$ cat config.mk
export PLATFORM = asap7
export DESIGN_NAME = downsample_2d
export DESIGN_NICKNAME = d
export VERILOG_FILES = /design/src/rtl/downsample_2d.sv
export SDC_FILE = /design/constraint.sdc
export NUM_CORES = 1
export LEC_CHECK = 0
export CAP_MARGIN = 20
export CORE_MARGIN = 2.5
export CORE_UTILIZATION = 45
export CORNER = BC
export DETAILED_ROUTE_END_ITERATION = 10
export DONT_BUFFER_PORTS = 1
export PLACE_DENSITY_LB_ADDON = 0.12
export SLEW_MARGIN = 0
export SYNTH_ARGS = -nofsm -noshare
export SYNTH_HDL_FRONTEND = slang
export SYNTH_SLANG_ARGS = --single-unit
$ cat constraint.sdc
# times in ps, capacitances in fF
create_clock -name clk -period 330 [get_ports clk]
set_input_delay 0 -clock clk [delete_from_list [all_inputs] [get_ports clk]]
set_output_delay 0 -clock clk [all_outputs]
set_load 1 [all_outputs]
$ cat src/rtl/downsample_2d.sv
// 2-D pixel decimator: keeps pixels on the SCALE_X/SCALE_Y grid behind a 1-cycle output register.
// Optional DOWNSAMPLE_2D_EOL_EN adds out_eol/out_eof markers aligned with out_data.
module downsample_2d #(
  parameter int unsigned DATA_W  = 8,
  parameter int unsigned IMG_W   = 640,
  parameter int unsigned IMG_H   = 480,
  parameter int unsigned SCALE_X = 2,
  parameter int unsigned SCALE_Y = 2
) (
  input  logic              clk,
  input  logic              rst,
  input  logic [DATA_W-1:0] in_data,
  input  logic              in_valid,
  input  logic              in_sof,
  output logic              in_ready,
  output logic [DATA_W-1:0] out_data,
  output logic              out_valid,
  input  logic              out_ready
`ifdef DOWNSAMPLE_2D_EOL_EN
  ,
  output logic              out_eol,
  output logic              out_eof
`endif
);

  localparam int unsigned XW  = (IMG_W   > 1) ? $clog2(IMG_W)   : 1;
  localparam int unsigned YW  = (IMG_H   > 1) ? $clog2(IMG_H)   : 1;
  localparam int unsigned PXW = (SCALE_X > 1) ? $clog2(SCALE_X) : 1;
  localparam int unsigned PYW = (SCALE_Y > 1) ? $clog2(SCALE_Y) : 1;

  logic [XW-1:0]     x_q, x_d, x_e;
  logic [YW-1:0]     y_q, y_d, y_e;
  logic [PXW-1:0]    px_q, px_d, px_e;
  logic [PYW-1:0]    py_q, py_d, py_e;
  logic [DATA_W-1:0] out_data_q, out_data_d;
  logic              out_valid_q, out_valid_d;
  logic              sof_c, keep_c, accept_c;

`ifdef DOWNSAMPLE_2D_EOL_EN
  // Column/row of the last grid pixel in a line/frame.
  localparam int unsigned LAST_KX = ((IMG_W - 1) / SCALE_X) * SCALE_X;
  localparam int unsigned LAST_KY = ((IMG_H - 1) / SCALE_Y) * SCALE_Y;
  logic out_eol_q, out_eol_d, out_eof_q, out_eof_d;
`endif

  always_comb begin
    sof_c       = in_valid & in_sof;
    x_e         = sof_c ? '0 : x_q;
    y_e         = sof_c ? '0 : y_q;
    px_e        = sof_c ? '0 : px_q;
    py_e        = sof_c ? '0 : py_q;
    keep_c      = (px_e == '0) && (py_e == '0);
    in_ready    = !keep_c || !out_valid_q || out_ready;
    accept_c    = in_valid && in_ready;
    x_d         = x_q;
    y_d         = y_q;
    px_d        = px_q;
    py_d        = py_q;
    out_data_d  = out_data_q;
    out_valid_d = out_valid_q;
`ifdef DOWNSAMPLE_2D_EOL_EN
    out_eol_d   = out_eol_q;
    out_eof_d   = out_eof_q;
`endif

    // Raster counters; phases restart at every line so columns stay grid-aligned.
    if (accept_c) begin
      if (x_e == XW'(IMG_W - 1)) begin
        x_d  = '0;
        px_d = '0;
        if (y_e == YW'(IMG_H - 1)) begin
          y_d  = '0;
          py_d = '0;
        end else begin
          y_d  = y_e + YW'(1);
          py_d = (py_e == PYW'(SCALE_Y - 1)) ? '0 : py_e + PYW'(1);
        end
      end else begin
        x_d  = x_e + XW'(1);
        px_d = (px_e == PXW'(SCALE_X - 1)) ? '0 : px_e + PXW'(1);
        y_d  = y_e;
        py_d = py_e;
      end
    end

    if (accept_c && keep_c) begin
      out_data_d  = in_data;
      out_valid_d = 1'b1;
`ifdef DOWNSAMPLE_2D_EOL_EN
      out_eol_d   = (x_e == XW'(LAST_KX));
      out_eof_d   = (x_e == XW'(LAST_KX)) && (y_e == YW'(LAST_KY));
`endif
    end else if (out_ready) begin
      out_valid_d = 1'b0;
    end
  end

  always_ff @(posedge clk or posedge rst) begin
    if (rst) begin
      x_q         <= '0;
      y_q         <= '0;
      px_q        <= '0;
      py_q        <= '0;
      out_data_q  <= '0;
      out_valid_q <= 1'b0;
`ifdef DOWNSAMPLE_2D_EOL_EN
      out_eol_q   <= 1'b0;
      out_eof_q   <= 1'b0;
`endif
    end else begin
      x_q         <= x_d;
      y_q         <= y_d;
      px_q        <= px_d;
      py_q        <= py_d;
      out_data_q  <= out_data_d;
      out_valid_q <= out_valid_d;
`ifdef DOWNSAMPLE_2D_EOL_EN
      out_eol_q   <= out_eol_d;
      out_eof_q   <= out_eof_d;
`endif
    end
  end

  assign out_data  = out_data_q;
  assign out_valid = out_valid_q;
`ifdef DOWNSAMPLE_2D_EOL_EN
  assign out_eol   = out_eol_q;
  assign out_eof   = out_eof_q;
`endif

endmodule

$ cat asap7_excerpts/config.mk
# Excerpt of asap7/config.mk
# The design's config.mk overrides what is set with ?=.
export DONT_USE_CELLS          = *x1p*_ASAP7* *xp*_ASAP7*
export DONT_USE_CELLS          += SDF* ICG*
export MIN_ROUTING_LAYER       ?= M2
export MIN_CLK_ROUTING_LAYER   ?= M4
export MAX_ROUTING_LAYER       ?= M7
$ cat asap7_excerpts/tech.lef
# Excerpt of asap7/lef/asap7_tech_1x_201209.lef
LAYER M1
  TYPE ROUTING ;
  DIRECTION VERTICAL ;
  PITCH 0.036 ;
  WIDTH 0.018 ;
END M1
LAYER M2
  TYPE ROUTING ;
  DIRECTION HORIZONTAL ;
  WIDTH 0.018 ;
  PITCH 0.045 0.036 ;
END M2
LAYER M3
  TYPE ROUTING ;
  DIRECTION VERTICAL ;
  PITCH 0.036 ;
  WIDTH 0.018 ;
END M3
LAYER M4
  TYPE ROUTING ;
  DIRECTION HORIZONTAL ;
  PITCH 0.048 ;
  WIDTH 0.024 ;
END M4
LAYER M5
  TYPE ROUTING ;
  DIRECTION VERTICAL ;
  PITCH 0.048 ;
  WIDTH 0.024 ;
END M5
LAYER M6
  TYPE ROUTING ;
  DIRECTION HORIZONTAL ;
  PITCH 0.064 ;
  WIDTH 0.032 ;
END M6
LAYER M7
  TYPE ROUTING ;
  DIRECTION VERTICAL ;
  PITCH 0.064 ;
  WIDTH 0.032 ;
  TYPE ROUTING ;
  DIRECTION VERTICAL ;
END M7
# Excerpt of asap7/lef/asap7sc7p5t_28_R_1x_220121a.lef
SITE asap7sc7p5t
  CLASS CORE ;
  SIZE 0.054 BY 0.270 ;
END asap7sc7p5t
$ cat asap7_excerpts/setRC.tcl
# Excerpt of asap7/setRC.tcl
# Resistance in kohm and capacitance in fF, per um of wire. Final timing uses extracted values instead.
set_layer_rc -layer M2 -resistance 4.62311E-02 -capacitance 1.84542E-01
set_layer_rc -layer M3 -resistance 3.63251E-02 -capacitance 1.53955E-01
set_layer_rc -layer M4 -resistance 2.03083E-02 -capacitance 1.89434E-01
set_layer_rc -layer M5 -resistance 1.93005E-02 -capacitance 1.71593E-01
set_layer_rc -layer M6 -resistance 1.18619E-02 -capacitance 1.76146E-01
set_layer_rc -layer M7 -resistance 1.25311E-02 -capacitance 1.47030E-01
set_wire_rc -signal -resistance 3.23151E-02 -capacitance 1.73323E-01
set_wire_rc -clock -resistance 5.13971E-02 -capacitance 1.44549E-01
$ cat asap7_excerpts/cells.lib
/* Excerpt of the cell library that the flow read, with its values unchanged. It holds, for a
   selection of cell families, the type with the most instances after synthesis of run 1. It also
   covers part of the worst setup path after layout of run 1. Delay tables are given for some arcs
   of that path. Of an arc's conditions, only those that set its delay on the path are kept. Further
   tables are examples, with their first few index points only. Units and nominal conditions, the
   same in each file, are given once. Other cells, attributes and tables are omitted. */
/* asap7/lib/NLDM/asap7sc7p5t_INVBUF_RVT_FF_nldm_220122.lib.gz */
library (asap7sc7p5t_INVBUF_RVT_FF_nldm_211120) {
  delay_model : table_lookup;
  capacitive_load_unit (1,ff);
  leakage_power_unit : "1pW";
  time_unit : "1ps";
  voltage_unit : "1V";
  nom_temperature : 0;
  nom_voltage : 0.77;
  operating_conditions (PVT_0P77V_0C) {
    process : 1;
    temperature : 0;
    voltage : 0.77;
  }
  cell (INVx1_ASAP7_75t_R) {
    area : 0.04374;
    leakage_power () {
      value : 32.6162;
    }
    pin (Y) {
      direction : output;
      function : "!A";
    }
    pin (A) {
      direction : input;
      capacitance : 0.683716;
    }
  }
}
/* asap7/lib/NLDM/asap7sc7p5t_OA_RVT_FF_nldm_211120.lib.gz */
library (asap7sc7p5t_OA_RVT_FF_nldm_211120) {
  lu_table_template (delay_template_7x7_x1) {
    variable_1 : input_net_transition;
    variable_2 : total_output_net_capacitance;
  }
  cell (OA21x2_ASAP7_75t_R) {
    area : 0.10206;
    pin (Y) {
      direction : output;
      function : "(A1 * B) + (A2 * B)";
      timing () {
        related_pin : "B";
        timing_sense : positive_unate;
        timing_type : combinational;
        when : "(A1 * !A2)";
        cell_rise (delay_template_7x7_x1) {
          index_1 ("5, 10, 20, 40, 80, 160, 320");
          index_2 ("1.44, 2.88, 5.76, 11.52, 23.04, 46.08, 92.16");
          values ( \
            "16.2206, 18.7715, 23.1502, 31.1067, 46.4611, 76.8978, 137.659", \
            "17.1387, 19.688, 24.067, 32.0298, 47.3849, 77.8255, 138.587", \
            "18.9316, 21.4773, 25.8598, 33.8223, 49.1643, 79.6105, 140.368", \
            "21.713, 24.3251, 28.7729, 36.8195, 52.1936, 82.6403, 143.418", \
            "25.7161, 28.3808, 32.8934, 40.9589, 56.4464, 86.9932, 147.727", \
            "31.0501, 33.8855, 38.5195, 46.6284, 62.1785, 92.6434, 153.608", \
            "37.5161, 40.666, 45.6937, 54.1401, 69.7116, 100.244, 161.192" \
          );
        }
      }
    }
    pin (A1) {
      direction : input;
      capacitance : 0.618357;
    }
    pin (A2) {
      direction : input;
      capacitance : 0.64849;
    }
    pin (B) {
      direction : input;
      capacitance : 0.636321;
    }
  }
}
/* asap7/lib/NLDM/asap7sc7p5t_SIMPLE_RVT_FF_nldm_211120.lib.gz */
library (asap7sc7p5t_SIMPLE_RVT_FF_nldm_250407) {
  lu_table_template (delay_template_7x7) {
    variable_1 : input_net_transition;
    variable_2 : total_output_net_capacitance;
  }
  power_lut_template (power_template_7x7) {
    variable_1 : input_transition_time;
    variable_2 : total_output_net_capacitance;
  }
  cell (NAND2x1_ASAP7_75t_R) {
    area : 0.08748;
    cell_leakage_power : 73.0228;
    leakage_power () {
      value : 73.0228;
    }
    pin (Y) {
      direction : output;
      function : "(!A) + (!B)";
      timing () {
        related_pin : "B";
        timing_sense : negative_unate;
        timing_type : combinational;
        cell_rise (delay_template_7x7) {
          index_1 ("5, 10, 20, 40, 80, 160, 320");
          index_2 ("0.72, 1.44, 2.88, 5.76, 11.52, 23.04, 46.08");
          values ( \
            "6.22961, 8.31209, 12.2772, 19.9626, 35.14, 65.3641, 125.764", \
            "7.80387, 9.91639, 13.8902, 21.6295, 36.8554, 67.1283, 127.512", \
            "10.0462, 12.84, 17.2648, 25.0184, 40.2995, 70.6058, 131.058", \
            "13.3297, 16.99, 22.7989, 31.8865, 47.2529, 77.6117, 138.115", \
            "18.2496, 23.0692, 30.6842, 42.7136, 61.0688, 91.7357, 152.261", \
            "25.8527, 32.0535, 42.1948, 58.0262, 82.2779, 119.461, 180.477", \
            "38.1517, 46.3585, 59.5284, 80.5217, 112.785, 161.697, 236.168" \
          );
        }
      }
      internal_power () {
        related_pin : "B";
        rise_power (power_template_7x7) {
          index_1 ("5, 10");
          index_2 ("0.72, 1.44, 2.88");
          values ( \
            "0.258992, 0.283162, 0.305277", \
            "0.236216, 0.257186, 0.281577" \
          );
        }
      }
    }
    pin (A) {
      direction : input;
      capacitance : 1.07898;
    }
    pin (B) {
      direction : input;
      capacitance : 1.08055;
    }
  }
}
/* asap7/lib/NLDM/asap7sc7p5t_SEQ_RVT_FF_nldm_220123.lib */
library (asap7sc7p5t_SEQ_RVT_FF_nldm_220123) {
  lu_table_template (delay_template_7x7) {
    variable_1 : input_net_transition;
    variable_2 : total_output_net_capacitance;
  }
  power_lut_template (passive_power_template_7x1) {
    variable_1 : input_transition_time;
  }
  cell (DFFASRHQNx1_ASAP7_75t_R) {
    area : 0.37908;
    leakage_power () {
      value : 190.671;
    }
    pin (QN) {
      direction : output;
      function : "IQN";
      timing () {
        related_pin : "CLK";
        timing_sense : non_unate;
        timing_type : rising_edge;
        cell_fall (delay_template_7x7) {
          index_1 ("5, 10, 20, 40, 80, 160, 320");
          index_2 ("0.72, 1.44, 2.88, 5.76, 11.52, 23.04, 46.08");
          values ( \
            "36.5224, 40.4407, 46.7566, 56.3899, 71.9257, 99.6584, 153.253", \
            "38.0546, 41.9779, 48.2945, 57.9249, 73.4601, 101.169, 154.744", \
            "40.8568, 44.7739, 51.0991, 60.73, 76.2625, 103.966, 157.508", \
            "45.0069, 48.9207, 55.2367, 64.8754, 80.4174, 108.155, 161.747", \
            "50.5199, 54.4289, 60.7485, 70.3828, 85.9414, 113.695, 167.257", \
            "57.7569, 61.6462, 67.9493, 77.5765, 93.1119, 120.851, 174.49", \
            "66.8251, 70.6945, 76.9778, 86.5942, 102.135, 129.85, 183.41" \
          );
        }
      }
    }
    pin (CLK) {
      direction : input;
      capacitance : 0.503152;
      internal_power () {
        when : "(!D * !RESETN * !SETN * !QN)";
        rise_power (passive_power_template_7x1) {
          index_1 ("5, 10");
          values ( \
            "0.3345, 0.32966" \
          );
        }
      }
    }
    pin (D) {
      direction : input;
      capacitance : 0.623429;
    }
    pin (RESETN) {
      direction : input;
      capacitance : 0.802909;
    }
    pin (SETN) {
      direction : input;
      capacitance : 1.16446;
    }
    ff (IQN,IQNN) {
      clear : "!SETN";
      clocked_on : "CLK";
      next_state : "!D";
      preset : "!RESETN";
    }
  }
}
# After elaboration in Yosys (flattened, before gate mapping)
# Cells that the tools add are included.
# word_totals
mem_bits_rw	0
mem_bits_ro	0
memories	0
input_bits	13
output_inout_bits	10
regBits	30
elab_cells	37
latchBits	0
# classes
shifts	0
n_reduce_logical	8
n_div	0
n_eq_ne	2
multipliers	0
n_mux	14
add_sub_neg	4
order_cmp	0
bitwise	3
# ops
cell	count
2-to-1 mux 9 bit	3
2-to-1 mux 10 bit	2
adder 10 x 1 -> 10 bit, second input constant	1
== test 10 bit, second input constant	1
adder 9 x 1 -> 9 bit, second input constant	1
== test 9 bit, second input constant	1
2-to-1 mux 1 bit	9
logical AND 1 bit	3
adder 1 bit, second input constant	2
zero test 1 bit	2
logical OR 1 bit	2
inverter 1 bit	2
nonzero test 2 bit	1
AND 1 bit	1

# Longest topological paths before layout
# Gate-level depths: netlist of run 1.
# logic_depth
word_depth	10
ltp_mapped	7
ltp_nobuf	5

# Worst setup path after synthesis of run 1
# No wires, ideal clock.
# synth_timing
kind	flip-flop to flip-flop
startpoint	reg x_q[3]
endpoint	reg y_q[4]
synth_period_minus_slack_ps	196.1
n_path_buf	0
path_slack_ps	133.9
path_stages_with_launch	6
arrival_ps	181.4
path_cell_list	DFFASRHQNx1 OR4x1 OR3x1 OR3x1 OR4x1 XOR2x2
# synth_via
elab_chain_cells	3
# synth_lines
item	line	source
start: declaration	31	logic [XW-1:0] x_q, x_d, x_e;
start signal: assignment	100	x_q <= '0;
start signal: assignment	111	x_q <= x_d;
2-to-1 mux 10 bit	48	x_e = sof_c ? '0 : x_q;
== test 10 bit	68	if (x_e == XW'(IMG_W - 1)) begin
2-to-1 mux 9 bit	68	
end signal: assignment	112	y_q <= y_d;
end: declaration	32	logic [YW-1:0] y_q, y_d, y_e;
# Every way passes these cells.
# A chain may end at the register's enable or synchronous reset.

# Final worst setup path of run 1
# layout_timing
startpoint	reg py_q
endpoint	reg out_data_q[3] (netlist: out_data[3])
# layout_via
elab_chain_cells	8
# layout_lines
item	line	source
start: declaration	34	logic [PYW-1:0] py_q, py_d, py_e;
start signal: assignment	114	py_q <= py_d;
2-to-1 mux 1 bit *	51	py_e = sof_c ? '0 : py_q;
inverter 1 bit *	52	keep_c = (px_e == '0) && (py_e == '0);
logical AND 1 bit *	52	
zero test 1 bit	53	in_ready = !keep_c || !out_valid_q || out_ready;
logical OR 1 bit (2 in a row)	53	
logical AND 1 bit	54	accept_c = in_valid && in_ready;
logical AND 1 bit *	86	if (accept_c && keep_c) begin
end signal: assignment	115	out_data_q <= out_data_d;
end: declaration	35	logic [DATA_W-1:0] out_data_q, out_data_d;
# Mark *: on every way between the ends. The rest lies on a longest branch, timed or not.

# Cells and area after synthesis of run 1, for the excerpt's cell types
# synth_cell_usage
cell	count	total_area_um2
DFFASRHQNx1	30	11.372
INVx1	26	1.137
NAND2x1	20	1.750
OA21x2	16	1.633
types not in the excerpt (25)	97	9.929
total	189	25.821

# Cell delays on the worst setup path of the routed design of run 1
# With extracted wires. A load is pins plus wire; the timer also models wire resistance, so a delay can differ from the table's value at that load.
# layout_path_start
kind	flip-flop to flip-flop
launch_clk_at_ps	37.5
# layout_path_arcs
cell	arc	edges	wire_delay_in_ps	in_slew_ps	load_fF	cell_delay_ps	out_arrival_ps
DFFASRHQNx1	CLK->QN	rise->fall	0.0	23.5	3.97	55.2	92.7
AOI21x1	A1->Y	fall->rise	0.5	33.6	1.85	15.0	108.2
OAI21x1	A2->Y	rise->fall	0.1	22.8	10.40	27.6	136.0
AO21x1	B->Y	fall->fall	1.0	54.8	17.40	62.6	199.6
NAND2x1	B->Y	fall->rise	1.7	94.2	1.04	21.8	223.1
OA21x2	B->Y	rise->rise	0.1	24.2	0.63	18.1	241.3
BUFx2	A->Y	rise->rise	0.0	9.0	0.85	13.1	254.5
# layout_path_end
arrival_ps	254.5
t_required_ps	354.1
path_slack_ps	99.6

==> flow_summary.json, run 1 <==
{
  "outcome": "complete, no violations",
  "first_pass_iters": 2,
  "peakVddDrop_uv": 3390,
  "switching_share": 0.350,
  "cts_tree": "done",
  "postCtsResizedCells": 0,
  "cts_max_level": 2,
  "die-area_um2": 158,
  "gp_congestion": 0.549,
  "synth_flop_cell": "DFFASRHQNx1",
  "ys_async_sr_fraction": 1.00,
  "slowest_stage": "AO21x1",
  "worst_pin_slew_ps": 181,
  "post-route-period-util": 0.698,
  "drv_cap": 0,
  "ys_seq_elements": 30,
  "drt_iter0_markers": 32,
  "area_growth_pct": 22.5,
  "critPathKind": "register to register",
  "antennaDiodeCount": 0,
  "num_rows": 27,
  "p_sw_mw": 0.137,
  "num_vias": 1991,
  "cts_root_buffer": "BUFx2",
  "numCtsBuffers": 5,
  "synth_area_um2": 25.8,
  "vias_per_cell": 6.42,
  "power_density_nw_per_um2": 12400,
  "die_w_um": 12.6,
  "yosysSeqAreaShare": 0.440,
  "core_um2": 54.7,
  "grt_start_max_net_pins": 31,
  "final-hold-violation-count": 0,
  "synth_cell_type_count": 29,
  "holdBufCountCts": 39,
  "die_h_um": 12.6,
  "finalWirelength_um": 570,
  "path_cells": "AOI21x1, OAI21x1, AO21x1, NAND2x1, OA21x2, BUFx2",
  "place_hpwl_um": 384,
  "grt_pass1_wl_um": 923,
  "crit_fanout": 17,
  "rsz0062_at_grt": "no",
  "worstSetupEndpointType": "register",
  "clk_pin_slew_ps": 24,
  "p_int_mw": 0.255,
  "numPortBuffers": 0,
  "worst-endpoint-required_ps": 354,
  "max_freq_ghz": 4.34,
  "fin_worst_skew_ps": 3.78,
  "cts_num_sinks": 30,
  "grt_usage": 0.0440,
  "gr-total-overflow": 0,
  "fillers": 281,
  "wl_per_cell_um": 1.84,
  "critPathArrivalTime_ps": 255,
  "drive_gt1_frac": 0.309,
  "min_period_ps": 230,
  "min_path_type": "primary input to register",
  "ys_warn_count": 1,
  "cellLeakagePower_nw": 14.7,
  "cts_buffer_depth": 2,
  "drc": 0,
  "start_kind": "register",
  "pwr-share-seq": 0.415,
  "drv_slew": 0,
  "finalSetupViolations": 0,
  "io_pins": 23,
  "maxSlewHeadroom": 0.434,
  "finalSetupTns_ps": 0,
  "clockPowerShare": 0.273,
  "worst-r2r-setup-slack_ps": 100,
  "syn-instance-count": 189,
  "p_comb_frac": 0.312,
  "max_stage_delay_ps": 63,
  "postCtsSetupBuffers": 0,
  "fin_nets": 268,
  "start_util": 0.472,
  "final_core_util": 0.578,
  "clock_latency_ps": 38,
  "antenna_left": 0,
  "first_global_vias": 1926,
  "synth_area_per_cell_um2": 0.137
}
[logic make-up after synthesis]
family | after synthesis | share of synthesized area
compound gates | 54 | 0.221
simple gates | 64 | 0.233
flops | 30 | 0.440
other cells | 1 | 0.00169
xor+xnor | 5 | 0.0311
buf+inv | 35 | 0.0723
[final timing paths]
check                           cells past startpoint               start                 endpoint
min in group asynchronous                           2                 rst       y_q[4]$_DFFE_PP0P_
worst min register to register                      1  y_q[1]$_DFFE_PP0P_       y_q[1]$_DFFE_PP0P_
worst max register to register                      6    py_q$_DFFE_PP0P_  out_data[3]$_DFFE_PP0P_
worst min-delay path                                3              in_sof       y_q[1]$_DFFE_PP0P_
max in group asynchronous                           2                 rst       x_q[4]$_DFFE_PP0P_
worst max-delay path                                6    py_q$_DFFE_PP0P_  out_data[3]$_DFFE_PP0P_
[worst max-delay path, delay by kind of cell (launching register included)]
kind / cells / cell delay (ps)
compound gates: 4 / 123
flops: 1 / 55
simple gates: 1 / 22
buf+inv: 1 / 13
[layout make-up]
class	count	area, um2	share of cell area
timing repair buffer	39	2.84	0.0899
sequential	30	11.4	0.359
tap	54	1.57	0.0498
multi-input combinational	123	12.5	0.396
clock buffer	7	0.773	0.0244
tie	30	1.31	0.0415
clock inverter	1	0.0875	0.00276
inverter	26	1.14	0.0359
[placed cells by master, fill, tap and decap left out, types with 3 or more instances in the layout]
| master | n |
|---|---|
| NOR2x1 | 4 |
| XOR2x2 | 4 |
| TIEHIx1 | 30 |
| NAND2x1 | 20 |
| AO21x1 | 17 |
| OA21x2 | 16 |
| AND2x2 | 4 |
| OAI21x1 | 8 |
| OR4x1 | 8 |
| OR3x1 | 9 |
| OA211x2 | 3 |
| OR5x1 | 3 |
| INVx1 | 26 |
| AND4x1 | 4 |
| DFFASRHQNx1 | 30 |
| AND3x1 | 7 |
| BUFx2 | 44 |
[through the flow]
stage / setup slack, ps / power (mW) / hold slack (ps) / cells / instance area [um2]
floorplan: 134 / 0.253 / 4.88 / 218 / 27.1
global placement: 125 / 0.259 / 5.05 / 263 / 27.9
detailed placement: 121 / 0.261 / 5.12 / 263 / 27.9
CTS: 104 / 0.391 / 0.621 / 310 / 31.6
global route: 91.2 / 0.406 / 0.172 / 310 / 31.6
finish: 99.6 / 0.392 / 0.651 / 310 / 31.6
[state kept, by name (all words and copies together), names as in the netlist]
| register | flops |
|---|---|
| px_q | 1 |
| out_data | 8 |
| py_q | 1 |
| y_q | 9 |
| x_q | 10 |
| out_valid | 1 |
[synthesized netlist by cell type, types with 3 or more instances]
cell type,count,area share
AND2x2,4,0.014
AND3x1,7,0.024
AND4x1,4,0.016
AO21x1,17,0.058
BUFx2,8,0.023
DFFASRHQNx1,30,0.44
INVx1,26,0.044
NAND2x1,20,0.068
NOR2x1,4,0.014
OA211x2,3,0.014
OA21x2,16,0.063
OAI21x1,8,0.036
OR3x1,9,0.030
OR4x1,8,0.032
OR5x1,3,0.014
XOR2x2,4,0.025
[metal layers]
layer,wire length (um),up-vias,track usage
M7,0,-,0
M6,0,0,0
M5,26,0,0.0155
M4,35,28,0.0140
M3,306,112,0.0959
M2,202,1098,0.0860
M1,-,753,-
[power by group through the flow]
| stage | Clock, mW | Combinational [mW] | Sequential, mW |
|---|---|---|---|
| 2_1_floorplan | 0 | 0.0905 | 0.163 |
| 3_3_place_gp | 0 | 0.0945 | 0.165 |
| 3_5_place_dp | 0 | 0.0954 | 0.166 |
| 4_1_cts | 0.108 | 0.120 | 0.162 |
| 5_1_grt | 0.113 | 0.129 | 0.165 |
| 6_report | 0.107 | 0.122 | 0.163 |
No activity file was read; power rests on OpenSTA's default activity.
==> run 2: changes to the inputs <==
- clock period: 330 -> 230 ps (I/O delays scaled with it)
==> flow_summary.json, run 2 (synthesized netlist as in run 1, its figures left out) <==
{
  "num_vias": 2029,
  "r2r_start": "x_q[3]$_DFFE_PP0P_",
  "fillers": 313,
  "numCtsBuffers": 5,
  "fin_hold_ws_ps": 2.68,
  "num_rows": 27,
  "worst_r2r_endpoint": "y_q[4]$_DFFE_PP0P_",
  "io_pins": 23,
  "wl_per_cell_um": 1.81,
  "hold_depth": 3,
  "core_um2": 54.7,
  "first_pass_iters": 4,
  "worst_pin_slew_ps": 189,
  "crit_fanout": 5,
  "cts_tree": "done",
  "worstSetupEndpointType": "register",
  "vias_per_cell": 6.42,
  "numPortBuffers": 0,
  "rr_worst_depth": 5,
  "die_w_um": 12.6,
  "area_growth_pct": 24.4,
  "die-area_um2": 158,
  "largest_reg_flops": 10,
  "outcome": "complete, no violations",
  "grt_usage": 0.0431,
  "maxSlewHeadroom": 0.409,
  "place_hpwl_um": 385,
  "max_freq_ghz": 4.83,
  "rsz0062_at_grt": "no",
  "cts_max_level": 2,
  "power_density_nw_per_um2": 17600,
  "regMostFlops": "x_q",
  "clk_pin_slew_ps": 21,
  "holdCritStartpoint": "in_sof",
  "critPathKind": "register to register",
  "first_global_vias": 1883,
  "min_period_ps": 207,
  "min_path_type": "primary input to register",
  "cts_buffer_depth": 2,
  "fin_worst_skew_ps": 3.15,
  "drc": 0,
  "peakVddDrop_uv": 2910,
  "finalWirelength_um": 571,
  "gp_congestion": 0.549,
  "start_util": 0.472,
  "grt_pass1_wl_um": 914,
  "final_core_util": 0.587,
  "final-hold-violation-count": 0,
  "worst-r2r-setup-slack_ps": 23,
  "grt_start_max_net_pins": 31,
  "cts_num_sinks": 30,
  "layout_commonest_cell": "BUFx2",
  "gr-total-overflow": 0,
  "cellLeakagePower_nw": 15.2,
  "cts_root_buffer": "BUFx2",
  "drive_gt1_frac": 0.324,
  "antenna_left": 0,
  "die_h_um": 12.6,
  "drv_slew": 0,
  "fin_nets": 274,
  "finalSetupViolations": 0,
  "layout_common_cells": "47 x BUFx2, 30 x DFFASRHQNx1, 30 x TIEHIx1",
  "critPathArrivalTime_ps": 232,
  "drv_cap": 0,
  "start_kind": "register",
  "finalSetupTns_ps": 0,
  "hold_end": "y_q[1]$_DFFE_PP0P_",
  "clock_latency_ps": 37,
  "worst-endpoint-required_ps": 254,
  "drt_iter0_markers": 45,
  "postCtsResizedCells": 0,
  "antennaDiodeCount": 0,
  "post-route-period-util": 0.901
}
==> run 2: cell types whose count changed in the layout (fill, tap and decap cells not counted), sizes merged <==
cell / delta
BUF: +7
INV: -1
==> run 2: worst max path at each step <==
stage                             startpoint                  to  slack, ps  depth (start not counted)
final                     x_q[3]$_DFFE_PP0P_  y_q[4]$_DFFE_PP0P_         23                          5
after global placement    x_q[3]$_DFFE_PP0P_  y_q[4]$_DFFE_PP0P_         29                          5
after CTS                 x_q[3]$_DFFE_PP0P_  y_q[4]$_DFFE_PP0P_         23                          5
after floorplan           x_q[3]$_DFFE_PP0P_  y_q[4]$_DFFE_PP0P_         34                          5
after detailed placement  x_q[3]$_DFFE_PP0P_  y_q[4]$_DFFE_PP0P_         27                          5
after global routing      x_q[3]$_DFFE_PP0P_  y_q[4]$_DFFE_PP0P_         20                          5
==> run 2: cell type report <==
cell class                 count  area [um2]  area share
tie                           30        1.31      0.0409
sequential                    30        11.4       0.354
inverter                      26        1.14      0.0354
tap                           54        1.57      0.0490
timing repair buffer          45        3.34       0.104
multi-input combinational    123        12.5       0.390
clock buffer                   8       0.846      0.0263
==> run 2: metrics by stage <==
step	worst slack (ps)	cell area [um2]	instances	total power [mW]
2_1_floorplan	33.9	27.1	218	0.363
3_3_place_gp	29.2	28.3	267	0.375
3_5_place_dp	26.8	28.3	267	0.377
4_1_cts	23.5	32.1	316	0.565
5_1_grt	19.8	32.1	316	0.584
6_report	22.9	32.1	316	0.565
==> run 2: repair_timing <==
| action | CTS | global route |
|---|---|---|
| hold buffers | 41 | 0 |
| hold endpoints to repair | 51 | 0 |
| setup buffers | 0 | 0 |
| setup endpoints to repair | 0 | 0 |
==> run 2: where the power goes <==
group          total [mW]  internal [mW]  switching (mW)  leakage [nW]
combinational       0.181         0.0918          0.0888          11.2
clock               0.152         0.0833          0.0687         0.641
sequential          0.232          0.197          0.0349          3.32
total               0.565          0.372           0.193          15.2
==> run 2: metal layers <==
metal,vias to the layer above,wire (um),global-route usage
M7,-,0,0
M6,0,0,0
M5,0,19,0.0118
M4,29,44,0.0140
M3,131,303,0.0943
M2,1104,204,0.0868
M1,765,-,-
==> run 2: worst max-delay path, stage by stage (launching register included) <==
cell	delay, ps
DFFASRHQNx1	56
OR4x1	29
OR3x1	28
OR3x1	28
OR4x1	29
XOR2x2	25
==> run 3: changes to the inputs <==
- ABC_AREA: unset -> 1
==> flow_summary.json, run 3 <==
{
  "outcome": "complete, no violations",
  "yosys.area.top_type": "DFFASRHQNx1",
  "fin_nets": 287,
  "synth_flop_cell": "DFFASRHQNx1",
  "start_util": 0.477,
  "holdCritStartpoint": "in_sof",
  "path_common_cell": "OAI21x1",
  "max_stage_delay_ps": 53,
  "synth_area_per_cell_um2": 0.136,
  "core_um2": 60.0,
  "cts_buffer_depth": 2,
  "synth_top_area_share": 0.397,
  "gp_congestion": 0.530,
  "path_cells": "INVx1, OAI21x1, AOI21x1, BUFx6f, INVx5, NOR2x1, OAI21x1, OAI21x1, BUFx2",
  "finalSetupViolations": 0,
  "grt_start_max_net_pins": 31,
  "maxSlewHeadroom": 0.417,
  "wl_m3_um": 278,
  "worst-r2r-setup-slack_ps": 12,
  "max_freq_ghz": 4.59,
  "synth_area_um2": 28.6,
  "num_rows": 28,
  "wl_per_cell_um": 1.64,
  "cts_num_sinks": 30,
  "min_path_type": "primary input to register",
  "wl_m4_um": 29,
  "ys_seq_elements": 30,
  "cellLeakagePower_nw": 15.7,
  "finalWirelength_um": 544,
  "grt_pass1_wl_um": 881,
  "p_sw_mw": 0.188,
  "cts_tree": "done",
  "cts_max_level": 2,
  "start_kind": "register",
  "postCtsSetupBuffers": 0,
  "num_vias": 1959,
  "min_period_ps": 218,
  "drv_slew": 0,
  "vias_per_cell": 5.92,
  "die_w_um": 13.0,
  "syn-instance-count": 210,
  "regMostFlops": "x_q",
  "design_area_um2": 34.2,
  "largest_reg_flops": 10,
  "worst_pin_slew_ps": 187,
  "slowest_stage": "DFFASRHQNx1",
  "switching_share": 0.355,
  "placed_cell_area_um2": 31.0,
  "m2_length_um": 206,
  "clockPowerShare": 0.291,
  "fin_hold_ws_ps": 1.00,
  "grt_usage": 0.0410,
  "synth_common_cells": "30 x DFFASRHQNx1, 29 x INVx1, 26 x NOR2x1",
  "io_pins": 23,
  "finalSetupTns_ps": 0,
  "synth_cell_type_count": 29,
  "cts_root_buffer": "BUFx2",
  "numPortBuffers": 0,
  "drive_gt1_frac": 0.244,
  "worst-endpoint-required_ps": 255,
  "hold_end": "y_q[2]$_DFFE_PP0P_",
  "p_comb_frac": 0.316,
  "drc": 0,
  "layout_common_cells": "38 x BUFx2, 30 x DFFASRHQNx1, 30 x TIEHIx1",
  "ys_async_sr_fraction": 1.00,
  "yosysMostFrequentCell": "DFFASRHQNx1",
  "area_growth_pct": 19.6,
  "power_mw": 0.529,
  "gr-total-overflow": 0,
  "pwr-share-seq": 0.393,
  "p_int_mw": 0.341,
  "power_density_nw_per_um2": 15400,
  "ys_warn_count": 1,
  "first_global_vias": 1875,
  "crit_fanout": 27,
  "die-area_um2": 168,
  "post-route-period-util": 0.948,
  "worstSetupEndpointType": "register",
  "worst_r2r_endpoint": "x_q[9]$_DFFE_PP0P_",
  "drv_cap": 0,
  "antennaDiodeCount": 0,
  "hold_depth": 4,
  "rsz0062_at_grt": "no",
  "die_h_um": 13.0,
  "layout_commonest_cell": "BUFx2",
  "rr_worst_depth": 9,
  "first_pass_iters": 2,
  "yosysSeqAreaShare": 0.397,
  "numCtsBuffers": 5,
  "peakVddDrop_uv": 3870,
  "antenna_left": 0,
  "netlist_top_cells_area": "DFFASRHQNx1 40%, NOR2x1 7.9%, AOI21x1 7.3%, AO21x1 6.7%, NAND2x1 5.8%",
  "critPathArrivalTime_ps": 243,
  "critPathKind": "register to register",
  "r2r_start": "py_q$_DFFE_PP0P_",
  "drt_iter0_markers": 33,
  "final-hold-violation-count": 0,
  "clock_latency_ps": 38,
  "fin_worst_skew_ps": 3.59,
  "clk_pin_slew_ps": 24,
  "place_hpwl_um": 386
}
[run 3: cell types whose count changed after synthesis, moves of 6 or more]
cell and change:
OR4x1 -7, OA21x2 -16, AOI21x1 +16, OR3x1 -8, BUFx2 -6, NOR2x1 +22
[run 3: per-layer routing]
layer / track usage / vias up / part of all wire
M3: 0.0832 / 64 / 0.51
M1: - / 770 / -
M4: 0.0138 / 28 / 0.053
M7: 0 / - / 0
M5: 0.0155 / 0 / 0.055
M6: 0 / 0 / 0
M2: 0.0864 / 1097 / 0.38
[run 3: worst max path at each step]
stage,cells past startpoint,slack [ps],end,from
6_report,9,12,x_q[9]$_DFFE_PP0P_,py_q$_DFFE_PP0P_
5_1_grt,9,0.7,x_q[9]$_DFFE_PP0P_,py_q$_DFFE_PP0P_
4_1_cts,9,12,x_q[9]$_DFFE_PP0P_,py_q$_DFFE_PP0P_
3_5_place_dp,8,30,x_q[9]$_DFFE_PP0P_,py_q$_DFFE_PP0P_
3_3_place_gp,8,34,x_q[9]$_DFFE_PP0P_,py_q$_DFFE_PP0P_
2_1_floorplan,6,37,x_q[8]$_DFFE_PP0P_,py_q$_DFFE_PP0P_
[run 3: power groups by stage]
| stage | Combinational [mW] | Sequential (mW) | Clock (mW) |
|---|---|---|---|
| 6_report | 0.167 | 0.208 | 0.154 |
| 5_1_grt | 0.177 | 0.210 | 0.162 |
| 4_1_cts | 0.169 | 0.207 | 0.157 |
| 3_5_place_dp | 0.135 | 0.212 | 0 |
| 3_3_place_gp | 0.136 | 0.212 | 0 |
| 2_1_floorplan | 0.128 | 0.211 | 0 |
[run 3: timing repair]
item,4_1_cts,5_1_grt
hold endpoints to repair,49,0
hold buffers,33,0
gates resized for setup,0,0
endpoints found under the setup margin,0,0
[run 3: per-stage QoR]
step | worst slack (ps) | util | cells
after floorplan | 36.9 | - | 239
after global placement | 34.1 | 0.516 | 290
after detailed placement | 29.8 | 0.516 | 290
after CTS | 12.0 | 0.571 | 331
after global routing | 0.688 | 0.571 | 331
final | 11.9 | 0.571 | 331
[run 3: critical path, delay by kind of cell (launching register included)]
family                 cells  cell delay, ps
AOI/OAI and AO/OA          4              47
and+or+nand+nor            1              26
buffers and inverters      4              74
DFF                        1              53
[run 3: final cells by class]
cell class / instances / area [um2]
clock inverter: 1 / 0.0875
fill: 315 / 25.8
tie: 30 / 1.31
sequential: 30 / 11.4
clock buffer: 7 / 0.773
tap: 56 / 1.63
timing repair buffer: 35 / 2.64
multi-input combinational: 141 / 15.0
inverter: 31 / 1.43
[run 3: logic make-up after synthesis]
group | share of synthesized area
simple gates | 0.262
compound gates | 0.223
buf+inv | 0.0774
flops | 0.397
xor+xnor | 0.0392
other cells | 0.00153
